--- config.mk ---
export PLATFORM = asap7
export DESIGN_NAME = abc_pattern_seq_flat
export DESIGN_NICKNAME = d
export VERILOG_FILES = /design/src/rtl/abc_pattern_seq_if.sv /design/src/rtl/abc_pattern_seq.sv /design/src/flat_wrapper.sv
export SDC_FILE = /design/constraint.sdc
export NUM_CORES = 1
export LEC_CHECK = 0
export ABC_CLOCK_PERIOD_IN_PS = 273
export BUFFER_PORTS_ARGS = -buffer_cell BUFx4_ASAP7_75t_R
export CAP_MARGIN = 20
export CELL_PAD_IN_SITES_DETAIL_PLACEMENT = 1
export CELL_PAD_IN_SITES_GLOBAL_PLACEMENT = 1
export CORE_ASPECT_RATIO = 1.25
export CORE_MARGIN = 1
export CORE_UTILIZATION = 42
export CORNER = TC
export CTS_CLUSTER_DIAMETER = 8
export CTS_CLUSTER_SIZE = 30
export DETAILED_ROUTE_END_ITERATION = 16
export HOLD_SLACK_MARGIN = 2.0
export PLACE_DENSITY = 0.75
export SETUP_SLACK_MARGIN = 50.0
export SYNTH_ARGS = -nofsm -noshare
export SYNTH_HDL_FRONTEND = slang
export SYNTH_SLANG_ARGS = --single-unit
--- constraint.sdc ---
# times in ps, capacitances in fF
create_clock -name clk -period 273 [get_ports clk]
set_input_delay 0 -clock clk [delete_from_list [all_inputs] [get_ports clk]]
set_output_delay 0 -clock clk [all_outputs]
set_load 2 [all_outputs]
--- src/rtl/abc_pattern_seq_if.sv ---
// Bundle of the abc_pattern_seq control and pattern signals.
// The loop_mode signal exists only when ABC_SEQ_LOOP_EN is defined.
// master: stimulus side (drives start/abort), slave: the sequencer.
interface abc_pattern_seq_if;
  logic       start;
  logic       abort;
`ifdef ABC_SEQ_LOOP_EN
  logic       loop_mode;
`endif
  logic       a;
  logic       b;
  logic       c;
  logic [1:0] step_idx;
  logic       step_strobe;
  logic       busy;
  logic       done;

  modport master (
    output start,
    output abort,
`ifdef ABC_SEQ_LOOP_EN
    output loop_mode,
`endif
    input  a,
    input  b,
    input  c,
    input  step_idx,
    input  step_strobe,
    input  busy,
    input  done
  );

  modport slave (
    input  start,
    input  abort,
`ifdef ABC_SEQ_LOOP_EN
    input  loop_mode,
`endif
    output a,
    output b,
    output c,
    output step_idx,
    output step_strobe,
    output busy,
    output done
  );
endinterface

--- src/rtl/abc_pattern_seq.sv ---
// abc_pattern_seq: steps the a/b/c inputs of cont_assign through a fixed
// four-entry pattern table, holding each entry HOLD_CYCLES clocks, then
// pulses done. Optional continuous looping is enabled by defining
// ABC_SEQ_LOOP_EN (adds loop_mode to the interface).
module abc_pattern_seq #(
  parameter int unsigned HOLD_CYCLES = 10,
  parameter logic [2:0]  P0          = 3'b000,
  parameter logic [2:0]  P1          = 3'b011,
  parameter logic [2:0]  P2          = 3'b101,
  parameter logic [2:0]  P3          = 3'b010
) (
  input logic              clk,
  input logic              rst,
  abc_pattern_seq_if.slave bus
);

  localparam int CW = (HOLD_CYCLES > 1) ? $clog2(HOLD_CYCLES) : 1;
  localparam logic [CW-1:0] RELOAD = CW'(HOLD_CYCLES - 1);

  typedef enum logic [1:0] {
    IDLE,
    RUN,
    DONE
  } state_t;

  state_t        state;
  logic [2:0]    abc_q;
  logic [1:0]    idx_q;
  logic [CW-1:0] cnt_q;
  logic          strobe_q;
  logic          busy_q;
  logic          done_q;
  logic          loop_en;

`ifdef ABC_SEQ_LOOP_EN
  assign loop_en = bus.loop_mode;
`else
  assign loop_en = 1'b0;
`endif

  function automatic logic [2:0] pattern(input logic [1:0] i);
    case (i)
      2'd0:    pattern = P0;
      2'd1:    pattern = P1;
      2'd2:    pattern = P2;
      default: pattern = P3;
    endcase
  endfunction

  // Sequencer FSM; every output is a register updated here.
  always_ff @(posedge clk) begin
    if (rst) begin
      state    <= IDLE;
      abc_q    <= '0;
      idx_q    <= '0;
      cnt_q    <= '0;
      strobe_q <= 1'b0;
      busy_q   <= 1'b0;
      done_q   <= 1'b0;
    end else begin
      case (state)
        // DONE behaves as IDLE for one cycle so a held start chains runs
        IDLE, DONE: begin
          done_q   <= 1'b0;
          strobe_q <= 1'b0;
          busy_q   <= 1'b0;
          state    <= IDLE;
          if (bus.start) begin
            state    <= RUN;
            abc_q    <= P0;
            idx_q    <= '0;
            cnt_q    <= RELOAD;
            strobe_q <= 1'b1;
            busy_q   <= 1'b1;
          end
        end
        RUN: begin
          if (bus.abort) begin
            state    <= IDLE;
            abc_q    <= '0;
            idx_q    <= '0;
            cnt_q    <= '0;
            strobe_q <= 1'b0;
            busy_q   <= 1'b0;
          end else if (cnt_q != '0) begin
            cnt_q    <= cnt_q - 1'b1;
            strobe_q <= 1'b0;
          end else if (idx_q != 2'd3) begin
            idx_q    <= idx_q + 2'd1;
            abc_q    <= pattern(idx_q + 2'd1);
            cnt_q    <= RELOAD;
            strobe_q <= 1'b1;
          end else if (loop_en) begin
            idx_q    <= '0;
            abc_q    <= P0;
            cnt_q    <= RELOAD;
            strobe_q <= 1'b1;
          end else begin
            // abc and step_idx keep the last step
            state    <= DONE;
            strobe_q <= 1'b0;
            busy_q   <= 1'b0;
            done_q   <= 1'b1;
          end
        end
        default: begin
          state    <= IDLE;
          abc_q    <= '0;
          idx_q    <= '0;
          cnt_q    <= '0;
          strobe_q <= 1'b0;
          busy_q   <= 1'b0;
          done_q   <= 1'b0;
        end
      endcase
    end
  end

  assign bus.a           = abc_q[2];
  assign bus.b           = abc_q[1];
  assign bus.c           = abc_q[0];
  assign bus.step_idx    = idx_q;
  assign bus.step_strobe = strobe_q;
  assign bus.busy        = busy_q;
  assign bus.done        = done_q;

endmodule

--- src/flat_wrapper.sv ---
// flat-port wrapper written by rule: the top's interface ports become plain ports
module abc_pattern_seq_flat 
#(
  parameter int unsigned HOLD_CYCLES = 10,
  parameter logic [2:0]  P0          = 3'b000,
  parameter logic [2:0]  P1          = 3'b011,
  parameter logic [2:0]  P2          = 3'b101,
  parameter logic [2:0]  P3          = 3'b010
)
  (clk, rst, bus_start, bus_abort, bus_a, bus_b, bus_c, bus_step_idx, bus_step_strobe, bus_busy, bus_done);
  abc_pattern_seq_if bus_i ();
  input logic clk;
  input logic rst;
  input wire logic [$bits(bus_i.start)-1:0] bus_start;
  input wire logic [$bits(bus_i.abort)-1:0] bus_abort;
  output wire logic [$bits(bus_i.a)-1:0] bus_a;
  output wire logic [$bits(bus_i.b)-1:0] bus_b;
  output wire logic [$bits(bus_i.c)-1:0] bus_c;
  output wire logic [$bits(bus_i.step_idx)-1:0] bus_step_idx;
  output wire logic [$bits(bus_i.step_strobe)-1:0] bus_step_strobe;
  output wire logic [$bits(bus_i.busy)-1:0] bus_busy;
  output wire logic [$bits(bus_i.done)-1:0] bus_done;
  assign bus_i.start = bus_start;
  assign bus_i.abort = bus_abort;
  assign bus_a = bus_i.a;
  assign bus_b = bus_i.b;
  assign bus_c = bus_i.c;
  assign bus_step_idx = bus_i.step_idx;
  assign bus_step_strobe = bus_i.step_strobe;
  assign bus_busy = bus_i.busy;
  assign bus_done = bus_i.done;
  abc_pattern_seq #(.HOLD_CYCLES(HOLD_CYCLES), .P0(P0), .P1(P1), .P2(P2), .P3(P3)) u_core (.clk(clk), .rst(rst), .bus(bus_i));
endmodule
==> results.cfg, run 1 <==
[worst_hold_path]
min_to = u_core.cnt_q[1]$_SDFFE_PP0P_
holdPathStages = 4
hp-class = in2reg
worstHoldStart = bus_abort

[sta]
min_period_ps = 219.2
drv_slew = 0
hold_ws_ps = 7.588
setup_tns_ps = 0
rsz0062_at_grt = false
maxSlewHeadroom_pct = 82.18
hold_violations = 0
fmax_mhz = 4562
finalWorstSetupSlack_ps = 53.79
period_share_pct = 80.30
setup_viol = 0
worst_slew_pin_slew_ps = 57.01
fin_worst_skew_ps = 2.747

[synth]
seq_area_frac_synth_pct = 37.21
yosys.area.top_type = DFFHQNx1
ys.flop_type = DFFHQNx1
ys_seq_elements = 12
yosys.cell_types.count = 23
avgSynthCellArea_um2 = 0.1271
synth_top_cell_area_share_pct = 37.21
async_flop_share_pct = 0
synthCells = 74
yosys_warnings = 1
syn_area_um2 = 9.404
synthTopCellsByCount = DFFHQNx1 (12), INVx1 (12), AOI21x1 (6), NAND2x1 (5), OR3x1 (5)
synth_nets = 78
synthTopCellsByArea = DFFHQNx1 (37%), AOI21x1 (7.4%), INVx1 (5.6%), NAND2x1 (4.7%), OR3x1 (4.7%)

[pwr]
power_frac_comb_pct = 22.4
ir_worst_vdd_mv = 2.957
p_seq_share_pct = 46.8
clkPwrFrac_pct = 30.9
power.density_mw_per_mm2 = 9573
p_leak_nw = 11.02
switching_share_pct = 29.24
p_sw_mw = 0.03498
p_int_mw = 0.08463

[final_layout]
final-seq-area_um2 = 3.514
drive_above_1_share_pct = 42.71
n_fill_cell = 182
design_area_um2 = 12.50
finalNetCount = 101
area_growth_pct = 32.87
utilization_pct = 58.58
antenna_cells = 0
multi_input_area_um2 = 4.972

[clocking]
cts_tree = built
clkLatencyLatePin_ps = 42
cts_made_buffers = 3
ctsHtreeMaxLevel = 1
cts-root-buf = BUFx2
cts_buffer_depth = 2
clock-sinks = 12
clkTransAtPathRegs_ps = 24

[critical_path]
r2r_slack_ps = 54
cp_cell_sequence = INVx5 -> AND3x1 -> AND5x1 -> AO21x2
worstReg2RegStart = u_core.bus.busy$_SDFFE_PP0P_
arrival_ps = 253
end_kind = flip-flop
crit_cells = 4
max_stage_delay_ps = 79
path_max_fanout = 7
criticalPathCategory = reg2reg
cp_top_family = simple AND/OR/NAND/NOR gates
cp_num_buf_inv = 1
reg2reg_depth = 4
critPathSlowestCell = DFFHQNx2
required_ps = 307
crit_path_start_kind = flip-flop
r2r-end = u_core.abc_q[0]$_SDFFE_PP0P_

[floorplan]
pin_count = 12
fp.coreArea_um2 = 21.33
rows = 19
initial_core_util_pct = 44.09
fp.dieW_um = 6.232
dieArea_um2 = 45.43
dieHeight_um = 7.290

[route]
vias = 752
drc = 0
wl_um = 202
drt-pass1-iter-count = 2
ant_nets = 0
drtIter0Drc = 19
wl_per_cell_um = 1.507
viasPerCell = 5.612

[global_route]
grt_pass1_wl_um = 298
grt_max_degree = 9
gr-total-overflow = 0
grt_pass1_vias = 673
grtUsageTotal_pct = 5.654

[run_status]
outcome = completed

[placed_design]
place_area_um2 = 11.33
place_ws_ps = 41.95
port-buffer-count = 11
routabilityCongestion = 0.4860
dp_hpwl_um = 132.1

[run]
maxCapViolCount = 0
## power by group through the flow
stage	Sequential, mW	Clock (mW)	Combinational [mW]
after floorplan	0.0577	0	0.0176
after global placement	0.0587	0	0.0205
after detailed placement	0.0587	0	0.0205
after CTS	0.0562	0.0368	0.0228
after global routing	0.0561	0.0395	0.0278
final	0.0560	0.0369	0.0267
## area by class of cell
class / instances / share of cell area (%)
tap: 38 / 8.868
inverter: 13 / 5.017
multi-input combinational: 46 / 39.79
timing repair buffer: 21 / 15.52
sequential: 12 / 28.12
clock buffer: 4 / 2.684
## stage by stage
step | cells | power (mW)
detailed placement | 120 | 0.07920
finish | 134 | 0.1196
global placement | 120 | 0.07913
floorplan | 74 | 0.07538
CTS | 129 | 0.1158
global route | 134 | 0.1234
## how the worst max path moves through the flow
stage / slack (ps) / end / start
detailed placement: 42 / u_core.abc_q[0]$_SDFFE_PP0P_ / u_core.cnt_q[0]$_SDFFE_PP0P_
global route: 49 / u_core.abc_q[0]$_SDFFE_PP0P_ / u_core.bus.busy$_SDFFE_PP0P_
floorplan: 52 / u_core.abc_q[0]$_SDFFE_PP0P_ / u_core.cnt_q[0]$_SDFFE_PP0P_
global placement: 44 / u_core.abc_q[0]$_SDFFE_PP0P_ / u_core.cnt_q[0]$_SDFFE_PP0P_
CTS: 53 / u_core.abc_q[0]$_SDFFE_PP0P_ / u_core.bus.busy$_SDFFE_PP0P_
finish: 54 / u_core.abc_q[0]$_SDFFE_PP0P_ / u_core.bus.busy$_SDFFE_PP0P_
## worst min-delay path, delay by kind of cell
family                 cells  cell delay [ps]
AOI/OAI and AO/OA          2               27
buffers and inverters      1               21
and+or+nand+nor            1               17
## timing repair
action,CTS,global route
gates resized for setup,1,0
setup endpoints to repair,2,2
setup buffers,1,5
hold buffers,4,0
hold endpoints to repair,7,0
pin swaps,0,1
## logic make-up after synthesis
group / after synthesis / share of synthesized area (%)
and+or+nand+nor: 25 / 26.98
AOI/OAI and AO/OA: 21 / 25.89
buffers and inverters: 16 / 9.922
DFF: 12 / 37.21
## registers in the layout, summed over array words and instances, names as in the netlist
register	flops
u_core.state	1
u_core.cnt_q	4
u_core.bus.step_strobe	1
u_core.bus.done	1
u_core.bus.busy	1
u_core.abc_q	2
u_core.bus.step_idx	2
## per-layer routing
layer	GRT usage, %	wire length (µm)	up-vias
M7	0	0	-
M6	0	0	0
M5	3.210	8	0
M4	2.587	17	11
M3	10.29	99	29
M2	11.94	77	413
M1	-	-	299
## layout by cell type (no fill, tap or decap)
master,synthesis,layout
INVx1,12,12
BUFx4,0,11
DFFHQNx1,12,11
BUFx2,1,7
AOI21x1,6,6
BUFx3,0,6
OR3x1,5,5
NAND2x1,5,5
AO21x1,4,4
NOR2x1,3,3
OA21x2,3,3
AND2x2,3,3
AND3x1,2,2
OAI21x1,2,2
AND5x1,2,2
AO21x2,2,2
OR4x2,2,2
AOI221x1,2,2
INVx5,1,1
AND4x2,1,1
AND5x2,1,1
OR2x2,1,1
AO32x1,1,1
OA211x2,1,1
BUFx4f,2,1
DFFHQNx2,0,1
(Power assumes the default switching activity.)
==> run 2, diff against run 1 <==
Settings changed: ABC_CLOCK_PERIOD_IN_PS 273 to 200, CORE_UTILIZATION 42 to 38, PLACE_DENSITY 0.75 to 0.72.
Clock period 273 ps to 200 ps, I/O delays scaled along.
==> run 2 against run 1 <==
  * The flow now finishes with violations (negative setup slack)
  * Worst setup slack worse by 55 ps
  * Critical endpoint is now u_core.abc_q[2]$_SDFFE_PP0P_
  * Combinational power up 59%
  * Sequential power is 34% higher
  * Clock-buffer cell count down 1
  * Critical path type unchanged
  * Total power increased by 31%
  * Hold slack improved by 2.0 ps
  * Highest routed layer unchanged
  * Sequential share of layout area decreased by 2.8 points
==> results.cfg, run 2 (synthesis gave the netlist of run 1 again) <==
[floorplan]
dieArea_um2 = 48.76
rows = 20
fp.dieW_um = 6.449
initial_core_util_pct = 39.81
dieHeight_um = 7.561
pin_count = 12
fp.coreArea_um2 = 23.62

[critical_path]
r2r-end = u_core.abc_q[2]$_SDFFE_PP0P_
reg2reg_depth = 4
crit_path_start_kind = flip-flop
end_kind = flip-flop
required_ps = 230
crit_cells = 4
path_max_fanout = 6
worstReg2RegStart = u_core.cnt_q[3]$_SDFFE_PP0P_
max_stage_delay_ps = 58
cp_cell_sequence = AND4x2 -> OA21x2 -> AND5x1 -> AO21x2
endpoint = u_core.abc_q[2]$_SDFFE_PP0P_
critPathSlowestCell = DFFHQNx1
crit_start = u_core.cnt_q[3]$_SDFFE_PP0P_
cp_num_buf_inv = 0
r2r_slack_ps = -0.9
cp_top_family = simple AND/OR/NAND/NOR gates
arrival_ps = 231
criticalPathCategory = reg2reg

[route]
wl_per_cell_um = 1.359
ant_nets = 0
viasPerCell = 5.434
vias = 788
drtIter0Drc = 4
drc = 0
drt-pass1-iter-count = 2
wl_um = 197

[sta]
period_share_pct = 100.5
fin_worst_skew_ps = 2.661
min_period_ps = 200.9
maxSlewHeadroom_pct = 86.56
setup_tns_ps = -1.670
fmax_mhz = 4977
rsz0062_at_grt = true
hold_ws_ps = 9.629
drv_slew = 0
worst_slew_pin_slew_ps = 43.01
setup_viol = 2
finalWorstSetupSlack_ps = -0.9345
hold_violations = 0

[run_status]
outcome = complete, but fails checks
failed_checks = negative setup slack

[final_layout]
n_fill_cell = 182
drive_above_1_share_pct = 51.43
final_common_cell = BUFx3
largest_register_ffs = 4
top_register = u_core.cnt_q
multi_input_area_um2 = 5.176
area_growth_pct = 46.82
utilization_pct = 58.46
finalNetCount = 111
final_cell_mix = BUFx3 (14), DFFHQNx1 (12), INVx1 (11)
final-seq-area_um2 = 3.499
antenna_cells = 0

[pwr]
ir_worst_vdd_mv = 3.792
power.density_mw_per_mm2 = 11340
p_leak_nw = 13.86
total_power_mw = 0.1565

[clocking]
cts_made_buffers = 3
cts-root-buf = BUFx2
cts_buffer_depth = 2
cts_tree = built
clkTransAtPathRegs_ps = 23
clock-sinks = 12
ctsHtreeMaxLevel = 1
clkLatencyLatePin_ps = 41

[placed_design]
routabilityCongestion = 0.4761
port-buffer-count = 11
place_ws_ps = -8.036
dp_hpwl_um = 146.3

[run]
maxCapViolCount = 0

[global_route]
grt_max_degree = 8
grt_pass1_vias = 793
grt_pass1_wl_um = 348
grtUsageTotal_pct = 5.531
gr-total-overflow = 0

[worst_hold_path]
holdPathStages = 4
worstHoldStart = bus_abort
hp-class = in2reg
## run 2: layer usage
metal	share of wire (%)	track usage, %	wire [µm]	vias up
M1	-	-	-	318
M2	39	11.46	76	430
M3	53	11.75	105	29
M4	4.6	1.628	9	11
M5	2.5	1.986	5	0
M6	0	0	0	0
M7	0	0	0	-
## run 2: how the worst min path moves through the flow
stage,endpoint
global placement,u_core.bus.step_strobe$_SDFF_PP0_
finish,u_core.cnt_q[1]$_SDFFE_PP0P_
global route,u_core.cnt_q[1]$_SDFFE_PP0P_
CTS,u_core.cnt_q[1]$_SDFFE_PP0P_
floorplan,u_core.bus.busy$_SDFFE_PP0P_
detailed placement,u_core.bus.step_strobe$_SDFF_PP0_
## run 2: report_power, final
part           internal, mW  switching, mW  total (mW)
sequential           0.0739        0.00142      0.0753
combinational        0.0214         0.0210      0.0424
clock                0.0155         0.0233      0.0388
## run 2: tightest hold or removal path, cell delays in order
cell and delay, ps:
BUFx4 20, OR4x2 17, AO21x1 19, AOI21x1 10
## run 2: cell type report
cell class / instances / share of cell area, %
sequential: 12 / 25.34
inverter: 13 / 4.646
clock buffer: 3 / 1.584
multi-input combinational: 46 / 37.49
tap: 40 / 8.448
timing repair buffer: 31 / 22.49
## run 2: repair_timing
item                                    in CTS  in global routing
hold endpoints to repair                     7                  0
gates cloned                                 0                  0
setup buffers                                7                  0
pin swaps                                    4                 11
endpoints found under the setup margin      16                 16
gates resized for setup                      8                  6
hold buffers                                 4                  0
## run 2: through the flow
stage / std cells / instance area (µm²)
final: 145 / 13.81
after global routing: 145 / 13.81
after CTS: 145 / 13.66
after detailed placement: 131 / 12.26
after global placement: 131 / 12.26
after floorplan: 74 / 9.433
==> run 3, diff against run 2 <==
Settings changed: ABC_CLOCK_PERIOD_IN_PS 200 to 202, CORE_UTILIZATION 38 to 42, PLACE_DENSITY 0.72 to 0.75.
Clock period 200 ps to 202 ps, I/O delays scaled along.
==> run 3 against run 2 <==
  * The flow now finishes without violations
  * Clock power fell by 2%
  * Routed wire length rose by 6.1%
  * Worst setup slack gained 4.9 ps
  * Total power down 0.13%
  * Sequential share of layout area up 0.054 points
  * Highest routed layer unchanged
==> results.cfg, run 3 (synthesis gave the netlist of run 1 again) <==
[run_status]
outcome = completed

[clocking]
cts-root-buf = BUFx2
clkTransAtPathRegs_ps = 22
clkLatencyLatePin_ps = 41
cts_tree = built
cts_made_buffers = 3
clock-sinks = 12
cts_buffer_depth = 2
ctsHtreeMaxLevel = 1

[global_route]
grtUsageTotal_pct = 6.518
use_m3_pct = 12.97
grt_pass1_vias = 805
grt_max_degree = 8
grt_pass1_wl_um = 349
gr-total-overflow = 0
use_m4_pct = 2.488
use_m2_pct = 13.20
top_usage_layer = M2

[final_layout]
top_register = u_core.cnt_q
largest_register_ffs = 4
finalNetCount = 110
design_area_um2 = 13.78
final_cell_mix = DFFHQNx1 (12), BUFx3 (11), INVx1 (9)
final_common_cell = DFFHQNx1
n_fill_cell = 173
area_growth_pct = 46.51
antenna_cells = 0
drive_above_1_share_pct = 51.92
fin_cells = 142

[critical_path]
required_ps = 232
critPathSlowestCell = DFFHQNx1
r2r_slack_ps = 4
arrival_ps = 228
end_kind = flip-flop
cp_top_family = simple AND/OR/NAND/NOR gates
cp_num_buf_inv = 0
criticalPathCategory = reg2reg
max_stage_delay_ps = 58
cp_cell_sequence = AND4x2 -> OA21x2 -> AND5x1 -> AO21x2
crit_start = u_core.cnt_q[1]$_SDFFE_PP0P_
path_max_fanout = 3
worstReg2RegStart = u_core.cnt_q[1]$_SDFFE_PP0P_
crit_path_start_kind = flip-flop

[floorplan]
pin_count = 12
initial_core_util_pct = 44.09
dieHeight_um = 7.290
fp.coreArea_um2 = 21.33
rows = 19
dieArea_um2 = 45.43
fp.dieW_um = 6.232

[pwr]
p_leak_nw = 13.92
power.density_mw_per_mm2 = 11350
ir_worst_vdd_mv = 3.870

[worst_hold_path]
worstHoldStart = bus_start
hp-class = in2reg

[sta]
maxSlewHeadroom_pct = 85.35
period_share_pct = 98.06
worst_slew_pin_slew_ps = 46.89
setup_viol = 0
min_period_ps = 198.1
fin_worst_skew_ps = 2.646
rsz0062_at_grt = true
fmax_mhz = 5049
hold_violations = 0
drv_slew = 0

[route]
drtIter0Drc = 9
drt-pass1-iter-count = 2
drc = 0
wl_per_cell_um = 1.472
viasPerCell = 5.345
wl_um = 209
vias = 759
ant_nets = 0

[run]
maxCapViolCount = 0

[placed_design]
routabilityCongestion = 0.4802
dp.cells = 130
port-buffer-count = 11
dp_hpwl_um = 147.6
place_area_um2 = 12.29
## run 3: worst paths after layout
kind | cells past startpoint | end
worst min register to register | 3 | u_core.cnt_q[2]$_SDFFE_PP0P_
worst max register to register | 4 | u_core.abc_q[0]$_SDFFE_PP0P_
worst min-delay path | 4 | u_core.bus.busy$_SDFFE_PP0P_
worst max-delay path | 4 | u_core.abc_q[0]$_SDFFE_PP0P_
## run 3: worst reg2reg max path, stage by stage, from the launching register on
cell,delay (ps)
DFFHQNx1,58
AND4x2,46
OA21x2,28
AND5x1,37
AO21x2,18
## run 3: repair_timing
action,4_1_cts,5_1_grt
resized for setup,16,1
endpoints found under the hold margin,5,0
setup buffers,5,0
pin swaps,11,7
endpoints found under the setup margin,16,16
hold buffers,4,0
## run 3: metal layers
| metal | vias up | part of all wire, % | wire, µm |
|---|---|---|---|
| M1 | 316 | - | - |
| M2 | 406 | 38 | 80 |
| M3 | 27 | 49 | 103 |
| M4 | 10 | 7.2 | 15 |
| M5 | 0 | 4.3 | 9 |
| M6 | 0 | 0 | 0 |
| M7 | - | 0 | 0 |
## run 3: per-stage QoR
step	setup TNS (ps)	utilization, %	worst slack, ps	power (mW)	hold WS [ps]
2_1_floorplan	-32.03	-	-16.22	0.1021	12.27
3_3_place_gp	0	57.62	3.802	0.1130	28.08
3_5_place_dp	0	57.62	1.487	0.1132	28.30
4_1_cts	0	64.32	6.722	0.1562	8.662
5_1_grt	0	64.59	1.654	0.1616	10.05
6_report	0	64.59	3.927	0.1563	9.262
## run 3: where the power goes
part | total, mW | internal (mW) | leakage, nW | switching (mW)
clock network | 0.0380 | 0.0154 | 0.205 | 0.0226
registers | 0.0746 | 0.0732 | 2.66 | 0.00139
logic | 0.0438 | 0.0218 | 11.1 | 0.0219
## run 3: area by class of cell
class / instances / area, µm² / share of cell area (%)
multi-input combinational: 46 / 5.161 / 37.46
inverter: 13 / 0.6853 / 4.974
clock buffer: 3 / 0.2187 / 1.587
timing repair buffer: 30 / 3.106 / 22.54
sequential: 12 / 3.499 / 25.40
tap: 38 / 1.108 / 8.042
